<file path="src/rtl/rr_grant_index_arbiter.sv">
// rr_grant_index_arbiter: 16-way round-robin arbiter with a registered winner
// index and valid flag; each grant ends on ack, withdrawal or hold timeout.
module rr_grant_index_arbiter #(
  parameter int N_REQ    = 16,
  parameter int IDX_W    = 4,
  parameter int MAX_HOLD = 8
) (
  input  logic             clk,
  input  logic             rst,
  input  logic [N_REQ-1:0] req,
  input  logic             gnt_ack,
  output logic [IDX_W-1:0] gnt_idx,
  output logic             gnt_vld,
  output logic             timeout,
  output logic             busy
);

  typedef enum logic {
    S_IDLE,
    S_GRANT
  } state_t;

  localparam logic [7:0] HOLD_LAST = 8'(MAX_HOLD - 1);

  state_t           r_state;
  state_t           w_state;
  logic [IDX_W-1:0] r_ptr;
  logic [IDX_W-1:0] w_ptr;
  logic [IDX_W-1:0] r_idx;
  logic [IDX_W-1:0] w_idx;
  logic [7:0]       r_hold;
  logic [7:0]       w_hold;
  logic             r_vld;
  logic             w_vld;
  logic             r_to;
  logic             w_to;
  logic [IDX_W-1:0] w_win;
  logic             w_win_vld;
  logic             w_release;

  // Scan from the farthest offset down so the nearest request to ptr wins.
  always_comb begin
    w_win     = r_ptr;
    w_win_vld = 1'b0;
    for (int i = N_REQ - 1; i >= 0; i--) begin
      if (req[r_ptr + IDX_W'(i)]) begin
        w_win     = r_ptr + IDX_W'(i);
        w_win_vld = 1'b1;
      end
    end
  end

  assign w_release = gnt_ack || !req[r_idx];

  always_comb begin
    w_state = r_state;
    w_ptr   = r_ptr;
    w_idx   = r_idx;
    w_hold  = r_hold;
    w_vld   = r_vld;
    w_to    = 1'b0;
    unique case (r_state)
      S_IDLE: begin
        if (w_win_vld) begin
          w_idx   = w_win;
          w_vld   = 1'b1;
          w_hold  = 8'd0;
          w_state = S_GRANT;
        end
      end
      S_GRANT: begin
        if (w_release || r_hold == HOLD_LAST) begin
          w_to    = !w_release;
          w_vld   = 1'b0;
          w_ptr   = r_idx + IDX_W'(1);
          w_state = S_IDLE;
        end else begin
          w_hold = r_hold + 8'd1;
        end
      end
      default: w_state = S_IDLE;
    endcase
  end

  always_ff @(posedge clk or posedge rst) begin
    if (rst) begin
      r_state <= S_IDLE;
      r_ptr   <= '0;
      r_idx   <= '0;
      r_hold  <= 8'd0;
      r_vld   <= 1'b0;
      r_to    <= 1'b0;
    end else begin
      r_state <= w_state;
      r_ptr   <= w_ptr;
      r_idx   <= w_idx;
      r_hold  <= w_hold;
      r_vld   <= w_vld;
      r_to    <= w_to;
    end
  end

  assign gnt_idx = r_idx;
  assign gnt_vld = r_vld;
  assign timeout = r_to;
  assign busy    = (r_state == S_GRANT);

endmodule

</file>
<file path="config.mk">
export PLATFORM = ihp-sg13g2
export DESIGN_NAME = rr_grant_index_arbiter
export DESIGN_NICKNAME = d
export VERILOG_FILES = /design/src/rtl/rr_grant_index_arbiter.sv
export SDC_FILE = /design/constraint.sdc
export NUM_CORES = 1
export LEC_CHECK = 0
export ABC_AREA = 1
export BUFFER_PORTS_ARGS = -buffer_cell sg13g2_buf_2
export CAP_MARGIN = 0
export CORE_MARGIN = 22
export CORE_UTILIZATION = 36
export CTS_BUF_LIST = sg13g2_buf_2
export DETAILED_ROUTE_END_ITERATION = 7
export GPL_ROUTABILITY_DRIVEN = 0
export GPL_TIMING_DRIVEN = 0
export PLACE_DENSITY = 0.62
export SLEW_MARGIN = 20
export SYNTH_ARGS = -nofsm -noshare
export SYNTH_HDL_FRONTEND = slang
export SYNTH_SLANG_ARGS = --single-unit
</file>
<file path="constraint.sdc">
create_clock -name clk -period 2.8 [get_ports clk]
set_input_delay 0.56 -clock clk [delete_from_list [all_inputs] [get_ports clk]]
set_output_delay 0.56 -clock clk [all_outputs]
set_load 0.01 [all_outputs]
</file>
<file path="ihp-sg13g2_excerpts/config.mk">
# Excerpt of ihp-sg13g2/config.mk
# The design's config.mk overrides what is set with ?=.
export DONT_USE_CELLS += \
sg13g2_lgcp_1 \
sg13g2_sighold \
sg13g2_slgcp_1 \
sg13g2_dfrbp_2
export IO_PLACER_V ?= Metal2
export IO_PLACER_H ?= Metal3
export MIN_ROUTING_LAYER    ?= Metal2
export MAX_ROUTING_LAYER    ?= Metal5
</file>
<file path="ihp-sg13g2_excerpts/tech.lef">
# Excerpt of ihp-sg13g2/lef/sg13g2_tech.lef
LAYER Metal2
  TYPE ROUTING ;
  DIRECTION VERTICAL ;
  PITCH 0.48 ;
  WIDTH 0.20 ;
END Metal2
LAYER Metal3
  TYPE ROUTING ;
  DIRECTION HORIZONTAL ;
  PITCH 0.42 ;
  WIDTH 0.20 ;
END Metal3
LAYER Metal4
  TYPE ROUTING ;
  DIRECTION VERTICAL ;
  PITCH 0.48 ;
  WIDTH 0.20 ;
END Metal4
LAYER Metal5
  TYPE ROUTING ;
  DIRECTION HORIZONTAL ;
  PITCH 0.42 ;
  WIDTH 0.20 ;
END Metal5
# Excerpt of ihp-sg13g2/lef/sg13g2_stdcell.lef
SITE CoreSite
  CLASS CORE ;
  SIZE 0.48 BY 3.78 ;
END CoreSite
</file>
<file path="ihp-sg13g2_excerpts/setRC.tcl">
# Excerpt of ihp-sg13g2/setRC.tcl
# Resistance in kohm and capacitance in pF, per um of wire. Final timing uses extracted values instead.
set_layer_rc -layer Metal2 -resistance 2.53519E-03 -capacitance 1.69121E-04
set_layer_rc -layer Metal3 -resistance 1.54329E-03 -capacitance 1.82832E-04
set_layer_rc -layer Metal4 -resistance 6.31424E-04 -capacitance 1.66454E-04
set_layer_rc -layer Metal5 -resistance 6.84051E-04 -capacitance 8.57431E-05
set_wire_rc -signal -resistance 2.07259E-03 -capacitance 1.73072E-04
set_wire_rc -clock -resistance 2.48603E-03 -capacitance 1.44812E-04
</file>
<file path="ihp-sg13g2_excerpts/cells.lib">
/* Excerpt of the cell library that the flow read, with its values unchanged. Cells: for some kinds
   of gate, the type with the most instances after synthesis of run 1. Some cells of the worst setup
   path after synthesis of run 1 are included. Delay tables are given for some arcs of that path.
   Other cells, attributes and tables are omitted. */
/* ihp-sg13g2/lib/sg13g2_stdcell_typ_1p20V_25C.lib */
library (sg13g2_stdcell_typ_1p20V_25C) {
  delay_model : table_lookup;
  capacitive_load_unit (1,pf);
  leakage_power_unit : "1pW";
  time_unit : "1ns";
  voltage_unit : "1V";
  nom_temperature : 25;
  nom_voltage : 1.2;
  operating_conditions (sg13g2_stdcell_typ_1p20V_25C) {
    process : 1;
    temperature : 25;
    voltage : 1.2;
  }
  lu_table_template (TIMING_DELAY_7x7ds1) {
    variable_1 : input_net_transition;
    variable_2 : total_output_net_capacitance;
  }
  cell (sg13g2_inv_1) {
    area : 5.4432;
    cell_leakage_power : 63.0032;
    pin (Y) {
      direction : "output";
      function : "!(A)";
      max_capacitance : 0.3;
      timing () {
        related_pin : "A";
        timing_sense : negative_unate;
        timing_type : combinational;
        cell_fall (TIMING_DELAY_7x7ds1) {
          index_1 ("0.0186, 0.0966, 0.174, 0.3294, 0.6408, 1.263, 2.5074");
          index_2 ("0.001, 0.0234, 0.039, 0.0648, 0.108, 0.18, 0.3");
          values ( \
            "0.0198838, 0.0721482, 0.106608, 0.163526, 0.258838, 0.417664, 0.68239", \
            "0.0396842, 0.11785, 0.155482, 0.21366, 0.309006, 0.467732, 0.732414", \
            "0.0504068, 0.151895, 0.196172, 0.259858, 0.357974, 0.517016, 0.781368", \
            "0.0639681, 0.20284, 0.259958, 0.33725, 0.447722, 0.613551, 0.87889", \
            "0.0825663, 0.278092, 0.355484, 0.457674, 0.59548, 0.788178, 1.07181", \
            "0.10692, 0.382434, 0.493138, 0.633677, 0.820791, 1.06594, 1.40599", \
            "0.138582, 0.518518, 0.678865, 0.883179, 1.1421, 1.4823, 1.92415" \
          );
        }
      }
    }
    pin (A) {
      direction : "input";
      capacitance : 0.00286745;
      rise_capacitance : 0.0029192;
      fall_capacitance : 0.00281571;
    }
  }
  cell (sg13g2_nand2_1) {
    area : 7.2576;
    cell_leakage_power : 81.2456;
    pin (Y) {
      direction : "output";
      function : "!(A*B)";
      max_capacitance : 0.3;
      timing () {
        related_pin : "A";
        timing_sense : negative_unate;
        timing_type : combinational;
        cell_fall (TIMING_DELAY_7x7ds1) {
          index_1 ("0.0186, 0.0966, 0.174, 0.3294, 0.6408, 1.263, 2.5074");
          index_2 ("0.001, 0.0234, 0.039, 0.0648, 0.108, 0.18, 0.3");
          values ( \
            "0.0301493, 0.124142, 0.187883, 0.29313, 0.469409, 0.762919, 1.25192", \
            "0.0529312, 0.165599, 0.230177, 0.335584, 0.511926, 0.805905, 1.2946", \
            "0.0657727, 0.201198, 0.27019, 0.377409, 0.55381, 0.84744, 1.33675", \
            "0.083334, 0.257155, 0.338092, 0.455491, 0.636576, 0.930417, 1.41947", \
            "0.108238, 0.339725, 0.442995, 0.58445, 0.789091, 1.09727, 1.58804", \
            "0.142924, 0.458353, 0.594399, 0.778627, 1.03151, 1.38982, 1.91688", \
            "0.191579, 0.617376, 0.80621, 1.05328, 1.38733, 1.84044, 2.47157" \
          );
        }
      }
    }
    pin (A) {
      direction : "input";
      capacitance : 0.00288593;
      rise_capacitance : 0.00292764;
      fall_capacitance : 0.00284422;
    }
    pin (B) {
      direction : "input";
      capacitance : 0.00297812;
      rise_capacitance : 0.00309603;
      fall_capacitance : 0.0028602;
    }
  }
  cell (sg13g2_nor2_1) {
    area : 7.2576;
    cell_leakage_power : 82.9235;
    pin (Y) {
      direction : "output";
      function : "!(A+B)";
      max_capacitance : 0.3;
    }
    pin (A) {
      direction : "input";
      capacitance : 0.00304068;
      rise_capacitance : 0.00301218;
      fall_capacitance : 0.00306918;
    }
    pin (B) {
      direction : "input";
      capacitance : 0.00291906;
      rise_capacitance : 0.00299277;
      fall_capacitance : 0.00284534;
    }
  }
  cell (sg13g2_nor2_2) {
    area : 10.8864;
    pin (Y) {
      direction : "output";
      function : "!(A+B)";
      max_capacitance : 0.3;
      timing () {
        related_pin : "B";
        timing_sense : negative_unate;
        timing_type : combinational;
        cell_rise (TIMING_DELAY_7x7ds1) {
          index_1 ("0.0186, 0.0966, 0.174, 0.3294, 0.6408, 1.263, 2.5074");
          index_2 ("0.001, 0.0234, 0.039, 0.0648, 0.108, 0.18, 0.3");
          values ( \
            "0.0310609, 0.0993172, 0.144975, 0.219761, 0.344584, 0.552478, 0.899323", \
            "0.0515849, 0.133242, 0.179925, 0.255235, 0.380412, 0.588677, 0.935714", \
            "0.062146, 0.161613, 0.212425, 0.289809, 0.415365, 0.623506, 0.970105", \
            "0.0767924, 0.204997, 0.266687, 0.354271, 0.486423, 0.696637, 1.04305", \
            "0.0960221, 0.26652, 0.346924, 0.456857, 0.612191, 0.839146, 1.19266", \
            "0.121341, 0.34647, 0.454533, 0.599503, 0.797765, 1.07213, 1.46405", \
            "0.153764, 0.45101, 0.594452, 0.790402, 1.05603, 1.41106, 1.90204" \
          );
        }
      }
    }
    pin (A) {
      direction : "input";
      capacitance : 0.00580332;
      rise_capacitance : 0.0057576;
      fall_capacitance : 0.00584904;
    }
    pin (B) {
      direction : "input";
      capacitance : 0.00560432;
      rise_capacitance : 0.00575112;
      fall_capacitance : 0.00545751;
    }
  }
}
</file>
# --- Yosys cells after proc, flatten, opt, wreduce, memory -nomap -nowiden ---
# Cells that the tools add are included.
totals:
  ff_bits: 19
  latch_bits: 0
  ramBits: 0
  mem_bits_ro: 0
  in_bits: 19
  out_inout_bits: 7
  word_cells: 130
  n_memories: 0
classes:
  add_sub_neg: 17
  mul: 0
  div_mod_pow: 0
  magnitude_cmp: 17
  n_eq_ne: 4
  shifts: 0
  muxes: 77
  bitwise: 1
  n_reduce_logical: 8
op_table:
  columns: ["operator", "n"]
  rows:
  - ["less-than comparator 4 x 5 -> 1 bit, second input constant", 17]
  - ["binary-select mux 1 bit (select 4 bit)", 17]
  - ["two-way mux 4 bit", 16]
  - ["two-way mux 1 bit", 39]
  - ["adder 4 bit, second input constant", 8]
  - ["adder 4 x 3 -> 4 bit, second input constant", 4]
  - ["two-way mux 8 bit", 2]
  - ["case mux 8 bit (2 select lines)", 1]
  - ["adder 4 x 1 -> 4 bit, second input constant", 2]
  - ["adder 4 x 2 -> 4 bit, second input constant", 2]
  - ["adder 8 x 1 -> 8 bit, second input constant", 1]
  - ["== test 8 x 3 -> 1 bit, second input constant", 1]
  - ["AND reduction 2 bit", 4]
  - ["inequality test 2 bit, second input constant", 2]
  - ["case mux 1 bit (2 select lines)", 2]
  - ["logical NOT 1 bit", 2]
  - ["logical OR 1 bit", 2]
  - ["inequality test 2 x 1 -> 1 bit, second input constant", 1]
  - ["NOT 1 bit", 1]

# --- Logic depth before layout (Yosys ltp) ---
# Gate-level depths: netlist of run 1.
logic_depth:
  ltp_word: 21
  ltp_mapped: 28
  mapped_depth_nobuf: 26

# --- Least setup slack after synthesis of run 1 ---
# No wires, ideal clock.
synth_timing:
  path_kind: "input-to-reg"
  startpoint: "input port req[5]"
  endpoint: "register r_hold[7]"
  setup_time_ns: 0.123
  arrival_ns: 1.891
  required_time_ns: 2.677
  setup_slack_ns: 0.786
  stages: 23
  path_buffers: 0
  cell_sequence: "inv_1 o21ai_1 nand2_1 nand3_1 nand3_1 nor2b_2 inv_4 nor2_2 nand2_1 nor3_1 nand3_1 nand2_2 nand2_2 inv_2 nor2_2 nand2_2 inv_2 nand2_2 nor2b_2 nand2_2 nor2b_2 o21ai_1 a21oi_1"
synth_between:
  elab_chain_cells: 20
  elab_cells_between_ends: 56
  cone_classes: "eq/ne (2); mux (50); reduce/logical (4)"
synth_lines:
  columns: ["item", "line", "text"]
  rows:
  - ["start, declared", "10", "input logic [N_REQ-1:0] req,"]
  - ["binary-select mux 1 bit (select 4 bit)", "46", "if (req[r_ptr + IDX_W'(i)]) begin"]
  - ["two-way mux 1 bit (implied by the code)", "46", null]
  - ["two-way mux 1 bit (16 in a row)", "46", null]
  - ["inequality test 2 bit (no line)", null, null]
  - ["AND reduction 2 bit (no line) (*)", null, null]
  - ["end signal, assigned", "97", "r_hold <= w_hold;"]
  - ["end, declared", "31", "logic [7:0] r_hold;"]
# Mark *: on every way between the ends. The rest lies on a longest branch, timed or not. The select of a mux whose other input is x is not followed.
# A chain may end at the register's enable or synchronous reset.

# --- Final worst setup path of run 1 ---
layout_timing:
  startpoint: "register r_ptr[0]"
  endpoint: "register r_hold[7]"
layout_between:
  elab_chain_cells: 21
  elab_cells_between_ends: 65
  cone_classes: "add/sub (15); eq/ne (1); mux (48); reduce/logical (1)"
layout_lines:
  columns: ["item", "line", "text"]
  rows:
  - ["start, declared", "27", "logic [IDX_W-1:0] r_ptr;"]
  - ["start signal, assigned", "95", "r_ptr <= w_ptr;"]
  - ["adder 4 bit", "46", null]
  - ["binary-select mux 1 bit (select 4 bit)", "46", null]
  - ["two-way mux 1 bit (implied by the code)", "46", null]
  - ["two-way mux 1 bit (15 in a row)", "46", null]
  - ["two-way mux 1 bit (*)", "46", null]
  - ["inequality test 2 bit (no line) (*)", null, null]
  - ["AND reduction 2 bit (no line) (*)", null, null]
# Marked as above.

# --- Use of the excerpt's cells after synthesis of run 1 ---
synth_cells_by_type:
  columns: ["cell_type", "n", "area_um2"]
  rows:
  - ["nand2_1", 129, 936.2]
  - ["inv_1", 47, 255.8]
  - ["nor2_1", 46, 333.8]
  - ["nor2_2", 8, 87.1]
  - ["types not in the excerpt (22)", 210, 2894.0]
  - ["total", 440, 4507.0]

# --- Worst setup path after synthesis of run 1, arc by arc ---
# No wires, ideal clock.
synth_launch:
  path_kind: "input-to-reg"
  port_arrival_ns: 0.5600
synth_arcs:
  columns: ["cell_type", "pins", "edge_in_out", "input_slew_ns", "load_pF", "arc_delay_ns", "out_arrival_ns"]
  rows:
  - ["inv_1", "A->Y", "rise->fall", 0.0000, 0.0062, 0.0258, 0.5858]
  - ["o21ai_1", "A2->Y", "fall->rise", 0.0219, 0.0059, 0.0940, 0.6799]
  - ["nand2_1", "A->Y", "rise->fall", 0.0965, 0.0058, 0.0768, 0.7566]
  - ["nand3_1", "A->Y", "fall->rise", 0.0581, 0.0057, 0.0529, 0.8096]
  - ["nand3_1", "B->Y", "rise->fall", 0.0731, 0.0055, 0.0998, 0.9094]
  - ["nor2b_2", "B_N->Y", "fall->fall", 0.0748, 0.0139, 0.1136, 1.0230]
  - ["inv_4", "A->Y", "fall->rise", 0.0403, 0.0153, 0.0324, 1.0553]
  - ["nor2_2", "A->Y", "rise->fall", 0.0270, 0.0060, 0.0328, 1.0881]
  - ["nand2_1", "A->Y", "fall->rise", 0.0261, 0.0030, 0.0306, 1.1187]
  - ["nor3_1", "C->Y", "rise->fall", 0.0283, 0.0028, 0.0311, 1.1498]
  - ["nand3_1", "A->Y", "fall->rise", 0.0302, 0.0057, 0.0431, 1.1928]
  - ["nand2_2", "A->Y", "rise->fall", 0.0474, 0.0258, 0.0941, 1.2869]
  - ["nand2_2", "B->Y", "fall->rise", 0.0901, 0.0072, 0.0580, 1.3449]
  - ["inv_2", "A->Y", "rise->fall", 0.0416, 0.0083, 0.0323, 1.3772]
  - ["nor2_2", "B->Y", "fall->rise", 0.0228, 0.0117, 0.0651, 1.4423]
  - ["nand2_2", "A->Y", "rise->fall", 0.0690, 0.0056, 0.0526, 1.4949]
  - ["inv_2", "A->Y", "fall->rise", 0.0384, 0.0116, 0.0389, 1.5338]
  - ["nand2_2", "A->Y", "rise->fall", 0.0344, 0.0083, 0.0488, 1.5826]
  - ["nor2b_2", "A->Y", "fall->rise", 0.0408, 0.0117, 0.0693, 1.6520]
  - ["nand2_2", "A->Y", "rise->fall", 0.0691, 0.0083, 0.0595, 1.7115]
  - ["nor2b_2", "A->Y", "fall->rise", 0.0458, 0.0096, 0.0646, 1.7761]
  - ["o21ai_1", "A2->Y", "rise->fall", 0.0619, 0.0028, 0.0604, 1.8364]
  - ["a21oi_1", "B1->Y", "fall->rise", 0.0401, 0.0014, 0.0542, 1.8907]
synth_capture:
  arrival_ns: 1.8907
  required_time_ns: 2.6769
  setup_slack_ns: 0.7863

==> flow_summary.json, run 1 <==
{
  "outcome": "finished, final reports clean",
  "die_height_um": 156,
  "final_period_minus_worst_setup_slack_ps": 2520,
  "cp_max_fo": 8,
  "worst_pin_slew_ps": 446,
  "max_slew_violations": 0,
  "initial_antenna_violation_count": 0,
  "cts_hold_buf": 0,
  "number_of_buffer_cells_added_on_primary_ports": 25,
  "grt.metal3_usage_pct": 9.91,
  "ys.warnings.count": 1,
  "worst_clk_skew_ps": 11.3,
  "multi_input_comb_area_mm2": 0.00312,
  "routed-via-count": 2933,
  "number_of_h_tree_levels": 2,
  "max_cap_viol_count": 0,
  "reg2reg_depth": 27,
  "dieWidth_um": 156,
  "start_kind": "register",
  "synthesis.area_per_instance_um2": 10.2,
  "layout.cell_area.non_filler_mm2": 0.00496,
  "drcViolationCount": 0,
  "number_of_max_fanout_violations_in_the_final_report": 0,
  "postSynth.topFlopCell": "dfrbpq_1",
  "grt.metal2_usage_pct": 16.5,
  "clock-sinks": 19,
  "rsz0062_at_grt": "no",
  "cts_root_buffer": "buf_2",
  "grtUsagemetal4_pct": 0,
  "hold_viol": 0,
  "drive_gt1_share_pct": 15.7,
  "ys_ff_latch": 19,
  "via_per_inst": 5.99,
  "cts_tree": "done",
  "drtPass1Iterations": 4,
  "core.rowCount": 29,
  "clock_tree.buffer_depth": 2,
  "syn_nets": 459,
  "fp.dieArea_mm2": 0.0243,
  "cts_buffers": 5,
  "core_region_area_mm2": 0.0122,
  "worstSkewPairLatency_ps": 190,
  "cp_num_buf_inv": 8,
  "cp_peak_stage_delay_ps": 200,
  "finalSetupViolations": 0,
  "num_tap_cells": 0,
  "seq_area_um2": 931,
  "critical_path_cell_count": 27,
  "critPathTopFamily": "simple AND/OR/NAND/NOR gates",
  "global_route.peak_usage_layer": "Metal2",
  "num-fill-cells": 849,
  "critical_path.reg2reg.endpoint": "r_hold[7]$_DFFE_PP0P_",
  "grt_max_degree": 9,
  "syn_area_mm2": 0.00451,
  "worst_hold_path_type": "register to register",
  "grt_pass1_vias": 2890,
  "timing.hold.worst.start": "gnt_vld$_DFFE_PP0P_",
  "global_route.usage.total_pct": 6.41,
  "nets": 510,
  "syn-instance-count": 440,
  "drt_wl_total_mm": 11.2,
  "io_pins": 26,
  "timing.critical_path.slowest_stage_cell": "dfrbpq_1",
  "synth_seq_area_share_pct": 20.7,
  "clk_pin_slew_worst_paths_ps": 60,
  "detail-route-antenna-nets": 0,
  "final_min_period_over_clock_period_pct": 90.1,
  "antenna_cells": 0,
  "synth_cell_type_count": 26,
  "grt.overflow.total": 0,
  "routed_wire_length_per_instance_um": 22.9,
  "r2r_start": "r_ptr[0]$_DFFE_PP0P_",
  "ff2ff_setup_slack_ps": 280,
  "worst_ep_arrival_time_ps": 2600,
  "grt_first_pass_wirelength_mm": 17.8,
  "critPathCaptureType": "register",
  "timing.slew.headroom_pct": 82.2,
  "initial_core_util_pct": 36.9,
  "min_delay_path_depth": 2,
  "place.detailed.hpwl_mm": 9.42,
  "worstHoldEndpoint": "gnt_vld$_DFFE_PP0P_",
  "post-route-util_pct": 40.6,
  "post_dp_area_mm2": 0.00484,
  "timing.setup.critical_path_class": "register to register",
  "detail_route.iter0.violations": 145,
  "timing.critical_path.required_ps": 2880,
  "synthesis_to_layout_area_growth_pct": 10.1,
  "critical-path-top-cell-by-count": "nand2_2",
  "fmax_achieved_mhz": 396
}
==> worst register-to-register path, delay by kind of cell (launching register included) <==
kind                   cells  stage delay, ps
AND/OR/NAND/NOR           15            1130
AO/OA/AOI/OAI              3             290
buffers and inverters      8             650
flip-flops                 1             200
multiplexers               1             160
==> cell type report <==
type,instances,area share [%]
Inverter,54,6.44
Multi-Input combinational cell,356,62.8
Timing Repair Buffer,44,7.53
Sequential cell,19,18.8
Clock inverter,1,0.110
Clock buffer,5,0.914
Buffer,11,3.40
==> cell usage after synthesis (5+ instances only) <==
master | count | area, µm²
xnor2_1 | 11 | 160
nor2_1 | 46 | 334
buf_4 | 5 | 72.6
nand2_2 | 8 | 87.1
nand2_1 | 129 | 936
a21oi_1 | 37 | 336
dfrbpq_1 | 19 | 931
nor2b_1 | 5 | 45.4
nor3_1 | 9 | 81.6
inv_1 | 47 | 256
nor2_2 | 8 | 87.1
o21ai_1 | 28 | 254
nand3_1 | 54 | 490
==> sequential cells by signal (all words and copies together), names as in the netlist <==
signal and flops:
gnt_idx 4, gnt_vld 1, busy 1, r_ptr 4, r_hold 8, timeout 1
==> worst max-delay path by stage <==
stage / slack (ps) / start / to
floorplan: 790 / req[5] / r_hold[7]$_DFFE_PP0P_
global placement: 310 / req[15] / r_hold[7]$_DFFE_PP0P_
detailed placement: -20 / r_ptr[0]$_DFFE_PP0P_ / r_hold[7]$_DFFE_PP0P_
CTS: 5 / r_ptr[1]$_DFFE_PP0P_ / r_hold[7]$_DFFE_PP0P_
global route: 9 / r_ptr[0]$_DFFE_PP0P_ / r_hold[7]$_DFFE_PP0P_
finish: 280 / r_ptr[0]$_DFFE_PP0P_ / r_hold[7]$_DFFE_PP0P_
==> cell usage in the layout, fill, tap and decap left out, types with 2 or more instances in the layout <==
cell type / instances
a21oi_1: 36
o21ai_1: 28
nor2_2: 11
inv_1: 47
and3_1: 4
inv_2: 5
a21o_1: 4
xnor2_1: 11
nor3_1: 9
nand2_1: 129
mux2_1: 4
buf_2: 37
buf_4: 5
inv_4: 3
nand3_1: 54
nand2b_1: 2
dfrbpq_1: 19
nor2_1: 43
nor2b_2: 3
nand2_2: 8
nor2b_1: 5
buf_1: 15
buf_8: 3
==> routing by layer <==
metal   routed length, µm  vias to the layer above
Metal5                  0                        -
Metal4                452                        0
Metal3               4830                       65
Metal2               5950                     1336
Metal1                  -                     1532
==> repair_timing <==
item	in CTS	in global routing
pin swaps	0	3
hold endpoints to repair	0	0
endpoints found under the setup margin	3	9
setup buffers	0	4
resized for setup	1	10
==> cell families (layout without fill, tap and decap cells) <==
kind of cell,after synthesis,count (layout),share of synthesized area [%]
AO/OA/AOI/OAI,70,70,14.5
flip-flops,19,19,20.7
AND/OR/NAND/NOR,271,271,48.9
multiplexers,4,4,1.61
XOR/XNOR,11,11,3.54
buffers and inverters,65,115,10.8
==> metrics by stage <==
step / setup TNS [ps] / hold slack (ps) / cells / worst slack [ps]
2_1_floorplan: 0 / 262 / 440 / 786
3_3_place_gp: 0 / 286 / 465 / 307
3_5_place_dp: -17.8 / 287 / 480 / -17.8
4_1_cts: 0 / 303 / 486 / 4.99
5_1_grt: 0 / 322 / 490 / 9.35
6_report: 0 / 299 / 490 / 276
Power of run 1 is left out: the tool's default activity adds up to more than one toggle a clock period on the data nets, which glitch-free logic cannot reach.
==> run 2, diff against run 1 <==
--- a/config.mk
+++ b/config.mk
@@ -15,6 +15,7 @@
 export GPL_ROUTABILITY_DRIVEN = 0
 export GPL_TIMING_DRIVEN = 0
 export PLACE_DENSITY = 0.62
+export REMOVE_ABC_BUFFERS = 1
 export SLEW_MARGIN = 20
 export SYNTH_ARGS = -nofsm -noshare
 export SYNTH_HDL_FRONTEND = slang
==> flow_summary.json, run 2 (synthesis results as in run 1) <==
{
  "outcome": "finished, final reports clean",
  "initial_antenna_violation_count": 0,
  "timing.critical_path.slowest_stage_cell": "xnor2_1",
  "detail_route.iter0.violations": 108,
  "via_per_inst": 5.83,
  "layout.cells.most_common": "nand2_1",
  "grt.metal3_usage_pct": 9.58,
  "max_cap_viol_count": 0,
  "global_route.peak_usage_layer": "Metal2",
  "nets": 502,
  "global_route.usage.total_pct": 5.87,
  "numPlacedInstances": 472,
  "num_tap_cells": 0,
  "die_height_um": 156,
  "cts_hold_buf": 0,
  "timing.slew.headroom_pct": 87.6,
  "layout_common_cells": "nand2_1, nand3_1, inv_1, nor2_1, buf_2",
  "detail-route-antenna-nets": 0,
  "core.rowCount": 29,
  "grt_max_degree": 9,
  "drtPass1Iterations": 4,
  "grt_first_pass_wirelength_mm": 16.4,
  "routed-via-count": 2809,
  "cts_tree": "done",
  "hold_viol": 0,
  "rsz0062_at_grt": "no",
  "critical-path-top-cell-by-count": "nand2_2",
  "drive_gt1_share_pct": 13.5,
  "final_period_minus_worst_setup_slack_ps": 2530,
  "worstPathCellList": "buf_2, buf_1, nor2_2, xnor2_1, nand3_1, and3_1, nor2b_1, nand2_1, nor3_1, nand3_1, nand2_2, nand2_2, inv_2, nor2_2, nand2_2, inv_2, nand2_2, nor2b_2, nand2_2, nor2b_2, o21ai_1, a21oi_1",
  "synthesis_to_layout_area_growth_pct": 6.36,
  "clock-sinks": 19,
  "routed_wire_length_per_instance_um": 21.4,
  "clk_pin_slew_worst_paths_ps": 60,
  "dieWidth_um": 156,
  "max_slew_violations": 0,
  "drcViolationCount": 0,
  "number_of_buffer_cells_added_on_primary_ports": 25,
  "cts_root_buffer": "buf_2",
  "core_region_area_mm2": 0.0122,
  "worst_pin_slew_ps": 312,
  "grt.overflow.total": 0,
  "largest-register": "r_hold",
  "number_of_max_fanout_violations_in_the_final_report": 0,
  "worst_ep_arrival_time_ps": 2600,
  "number_of_h_tree_levels": 2,
  "antenna_cells": 0,
  "finalSetupTns_ps": 0,
  "start_kind": "register",
  "grt.metal2_usage_pct": 14.3,
  "worstSkewPairLatency_ps": 190,
  "cp_peak_stage_delay_ps": 290,
  "timing.critical_path.required_ps": 2880,
  "worst_clk_skew_ps": 6.63,
  "finalSetupViolations": 0,
  "fp.dieArea_mm2": 0.0243,
  "place.detailed.hpwl_mm": 8.76,
  "io_pins": 26,
  "cp_max_fo": 8,
  "finalHoldWorstSlack_ps": 296,
  "fin_ws_ps": 274,
  "pre_cts_ws_ps": 63.4,
  "final_min_period_over_clock_period_pct": 90.2,
  "critPathCaptureType": "register",
  "fmax_achieved_mhz": 396,
  "largest_register_ff_count": 8,
  "worst_hold_path_type": "register to register",
  "grtUsagemetal4_pct": 0.191,
  "drt_wl_total_mm": 10.3,
  "cts_buffers": 5,
  "initial_core_util_pct": 36.9,
  "clock_tree.buffer_depth": 2,
  "final_cell_count_no_fill": 482,
  "grt_pass1_vias": 2762,
  "timing.setup.critical_path_class": "register to register"
}
-- run 2: cell types whose count changed in the layout (fill, tap and decap cells not counted), moves of 2 or more --
cell / before / now
nor2_1: 43 / 45
nor2_2: 11 / 9
buf_4: 5 / 0
buf_8: 3 / 0
-- run 2: layout make-up --
cell class	count	area, µm²
clock buffer	5	45.4
clock inverter	1	5.44
fill	837	7410
inverter	54	318
multi-input combinational	356	3090
sequential	19	931
timing repair buffer	47	401
-- run 2: metrics by stage --
step	cell area [µm²]	util, %
final	4790	39.3
after global routing	4790	39.3
after CTS	4750	38.9
after detailed placement	4700	38.5
after global placement	4570	37.4
after floorplan	4340	-
-- run 2: worst max-delay path, delay by kind of cell, from the launching register on --
kind / cells / cell delay [ps]
and+or+nand+nor: 15 / 1450
DFF: 1 / 200
AOI/OAI and AO/OA: 2 / 130
xor gates and xnor gates: 1 / 290
buffers and inverters: 4 / 350
-- run 2: path summary, 6_finish.rpt --
check | start | to | cells past startpoint | slack [ps]
min reg2reg | r_hold[7]$_DFFE_PP0P_ | r_hold[7]$_DFFE_PP0P_ | 1 | 300
max | r_ptr[0]$_DFFE_PP0P_ | r_hold[7]$_DFFE_PP0P_ | 22 | 270
max reg2reg | r_ptr[0]$_DFFE_PP0P_ | r_hold[7]$_DFFE_PP0P_ | 22 | 270
max in group asynchronous | rst | busy$_DFF_PP0_ | 4 | 1780
min | r_hold[7]$_DFFE_PP0P_ | r_hold[7]$_DFFE_PP0P_ | 1 | 300
min in group asynchronous | rst | r_hold[6]$_DFFE_PP0P_ | 3 | 710
-- run 2: what timing repair did --
action	4_1_cts	5_1_grt
endpoints found under the setup margin	0	10
gates resized for setup	0	8
setup buffers	0	4
-- run 2: metal layers --
| layer | wire length, µm | vias up |
|---|---|---|
| Metal1 | - | 1515 |
| Metal3 | 4650 | 52 |
| Metal5 | 0 | - |
| Metal4 | 252 | 0 |
| Metal2 | 5430 | 1242 |
Power of run 2 is left out for the same reason.
==> run 3, diff against run 2 <==
--- a/config.mk
+++ b/config.mk
@@ -14,7 +14,8 @@
 export DETAILED_ROUTE_END_ITERATION = 7
 export GPL_ROUTABILITY_DRIVEN = 0
 export GPL_TIMING_DRIVEN = 0
-export PLACE_DENSITY = 0.62
+export HOLD_SLACK_MARGIN = 0.15
+export PLACE_DENSITY_LB_ADDON = 0.3
 export REMOVE_ABC_BUFFERS = 1
 export SLEW_MARGIN = 20
 export SYNTH_ARGS = -nofsm -noshare
==> flow_summary.json, run 3 (synthesis results as in run 1) <==
{
  "outcome": "finished, final reports clean",
  "critPathCaptureType": "register",
  "place.detailed.hpwl_mm": 9.01,
  "core.rowCount": 29,
  "metal3WireLength_mm": 4.62,
  "worst_clk_skew_ps": 6.64,
  "timing.slew.headroom_pct": 88.0,
  "clk_pin_slew_worst_paths_ps": 60,
  "dr_wl_metal4_um": 533,
  "via_per_inst": 6.01,
  "critPathCapture": "r_hold[7]$_DFFE_PP0P_",
  "dieWidth_um": 156,
  "fp.dieArea_mm2": 0.0243,
  "hold_viol": 0,
  "worst_pin_slew_ps": 300,
  "initial_core_util_pct": 36.9,
  "finalSetupViolations": 0,
  "cts_buffers": 5,
  "global_route.usage.total_pct": 6.01,
  "detail-route-antenna-nets": 0,
  "drtPass1Iterations": 4,
  "ff2ff_setup_slack_ps": 220,
  "grt.metal2_usage_pct": 15.6,
  "reg2reg_depth": 28,
  "grt_first_pass_wirelength_mm": 16.8,
  "start_kind": "register",
  "number_of_max_fanout_violations_in_the_final_report": 0,
  "max_slew_violations": 0,
  "grt_pass1_vias": 2736,
  "cts_root_buffer": "buf_2",
  "grt.overflow.total": 0,
  "fmax_achieved_mhz": 388,
  "timing.setup.critical_path_class": "register to register",
  "r2r_start": "r_ptr[0]$_DFFE_PP0P_",
  "num-fill-cells": 853,
  "max_cap_viol_count": 0,
  "clock_tree.buffer_depth": 2,
  "final_period_minus_worst_setup_slack_ps": 2580,
  "cts_tree": "done",
  "worstSkewPairLatency_ps": 180,
  "layout.cells.most_common": "nand2_1",
  "largest_register_ff_count": 8,
  "cts_hold_buf": 0,
  "drcViolationCount": 0,
  "grt_max_degree": 9,
  "global_route.peak_usage_layer": "Metal2",
  "initial_antenna_violation_count": 0,
  "critical_path.reg2reg.endpoint": "r_hold[7]$_DFFE_PP0P_",
  "clock-sinks": 19,
  "synthesis_to_layout_area_growth_pct": 6.48,
  "largest-register": "r_hold",
  "rsz0062_at_grt": "no",
  "die_height_um": 156,
  "io_pins": 26,
  "routed_wire_length_per_instance_um": 22.0,
  "timing.critical_path.required_ps": 2860,
  "number_of_buffer_cells_added_on_primary_ports": 25,
  "antenna_cells": 0,
  "timing.critical_path.slowest_stage_cell": "dfrbpq_1",
  "num_tap_cells": 0,
  "final_min_period_over_clock_period_pct": 92.1,
  "number_of_h_tree_levels": 2,
  "grtUsagemetal4_pct": 0.115,
  "worst_hold_path_type": "register to register",
  "cp_peak_stage_delay_ps": 200,
  "grt.metal3_usage_pct": 9.10,
  "metal2Wirelength_mm": 5.48,
  "layout_common_cells": "nand2_1, nand3_1, inv_1, nor2_1, a21oi_1",
  "cp_max_fo": 8,
  "crit_start": "r_ptr[0]$_DFFE_PP0P_",
  "worst_ep_arrival_time_ps": 2640,
  "drive_gt1_share_pct": 12.8,
  "routed-via-count": 2902,
  "nets": 503,
  "detail_route.iter0.violations": 113,
  "finalSetupTns_ps": 0,
  "drt_wl_total_mm": 10.6,
  "core_region_area_mm2": 0.0122
}
==> run 3: routing by layer <==
layer | part of all wire [%] | vias to the layer above
Metal1 | - | 1513
Metal2 | 52 | 1286
Metal3 | 43 | 103
Metal4 | 5.0 | 0
Metal5 | 0 | -
==> run 3: metrics by stage <==
step	cell area (µm²)	hold WS, ps	util [%]	setup WS, ps	instances
CTS	4750	305	38.9	23.9	478
floorplan	4340	262	-	635	429
global placement	4570	282	37.4	43.3	454
global route	4800	314	39.3	3.71	483
finish	4800	301	39.3	220	483
detailed placement	4700	290	38.5	63.8	472
==> run 3: critical path, delay by kind of cell (launching register included) <==
family	cells	cell delay, ps
AND/OR/NAND/NOR	18	1280
buffers and inverters	7	770
flip-flops	1	200
AO/OA/AOI/OAI	3	200
==> run 3: worst min-delay path by stage <==
stage	from	end	slack [ps]	cells past startpoint
after global placement	r_hold[7]$_DFFE_PP0P_	r_hold[7]$_DFFE_PP0P_	280	1
after floorplan	r_hold[7]$_DFFE_PP0P_	r_hold[7]$_DFFE_PP0P_	260	1
after global routing	gnt_vld$_DFFE_PP0P_	gnt_vld$_DFFE_PP0P_	310	2
after CTS	gnt_vld$_DFFE_PP0P_	gnt_vld$_DFFE_PP0P_	310	2
final	gnt_vld$_DFFE_PP0P_	gnt_vld$_DFFE_PP0P_	300	2
after detailed placement	gnt_vld$_DFFE_PP0P_	gnt_vld$_DFFE_PP0P_	290	2
==> run 3: repair_timing <==
item                                    in CTS  in global routing
setup buffers                                0                  5
gates resized for setup                      0                  5
endpoints found under the setup margin       0                 10
hold endpoints to repair                     0                  0
==> run 3: cell type report <==
cell class	instances	area (µm²)	area share, %
clock buffers	5	45.4	0.945
clock inverters	1	5.44	0.113
inverters	54	318	6.62
multi-input cells	356	3100	64.6
flip-flops and latches	19	931	19.4
repair buffers	48	401	8.36
Power of run 3 is left out for the same reason.
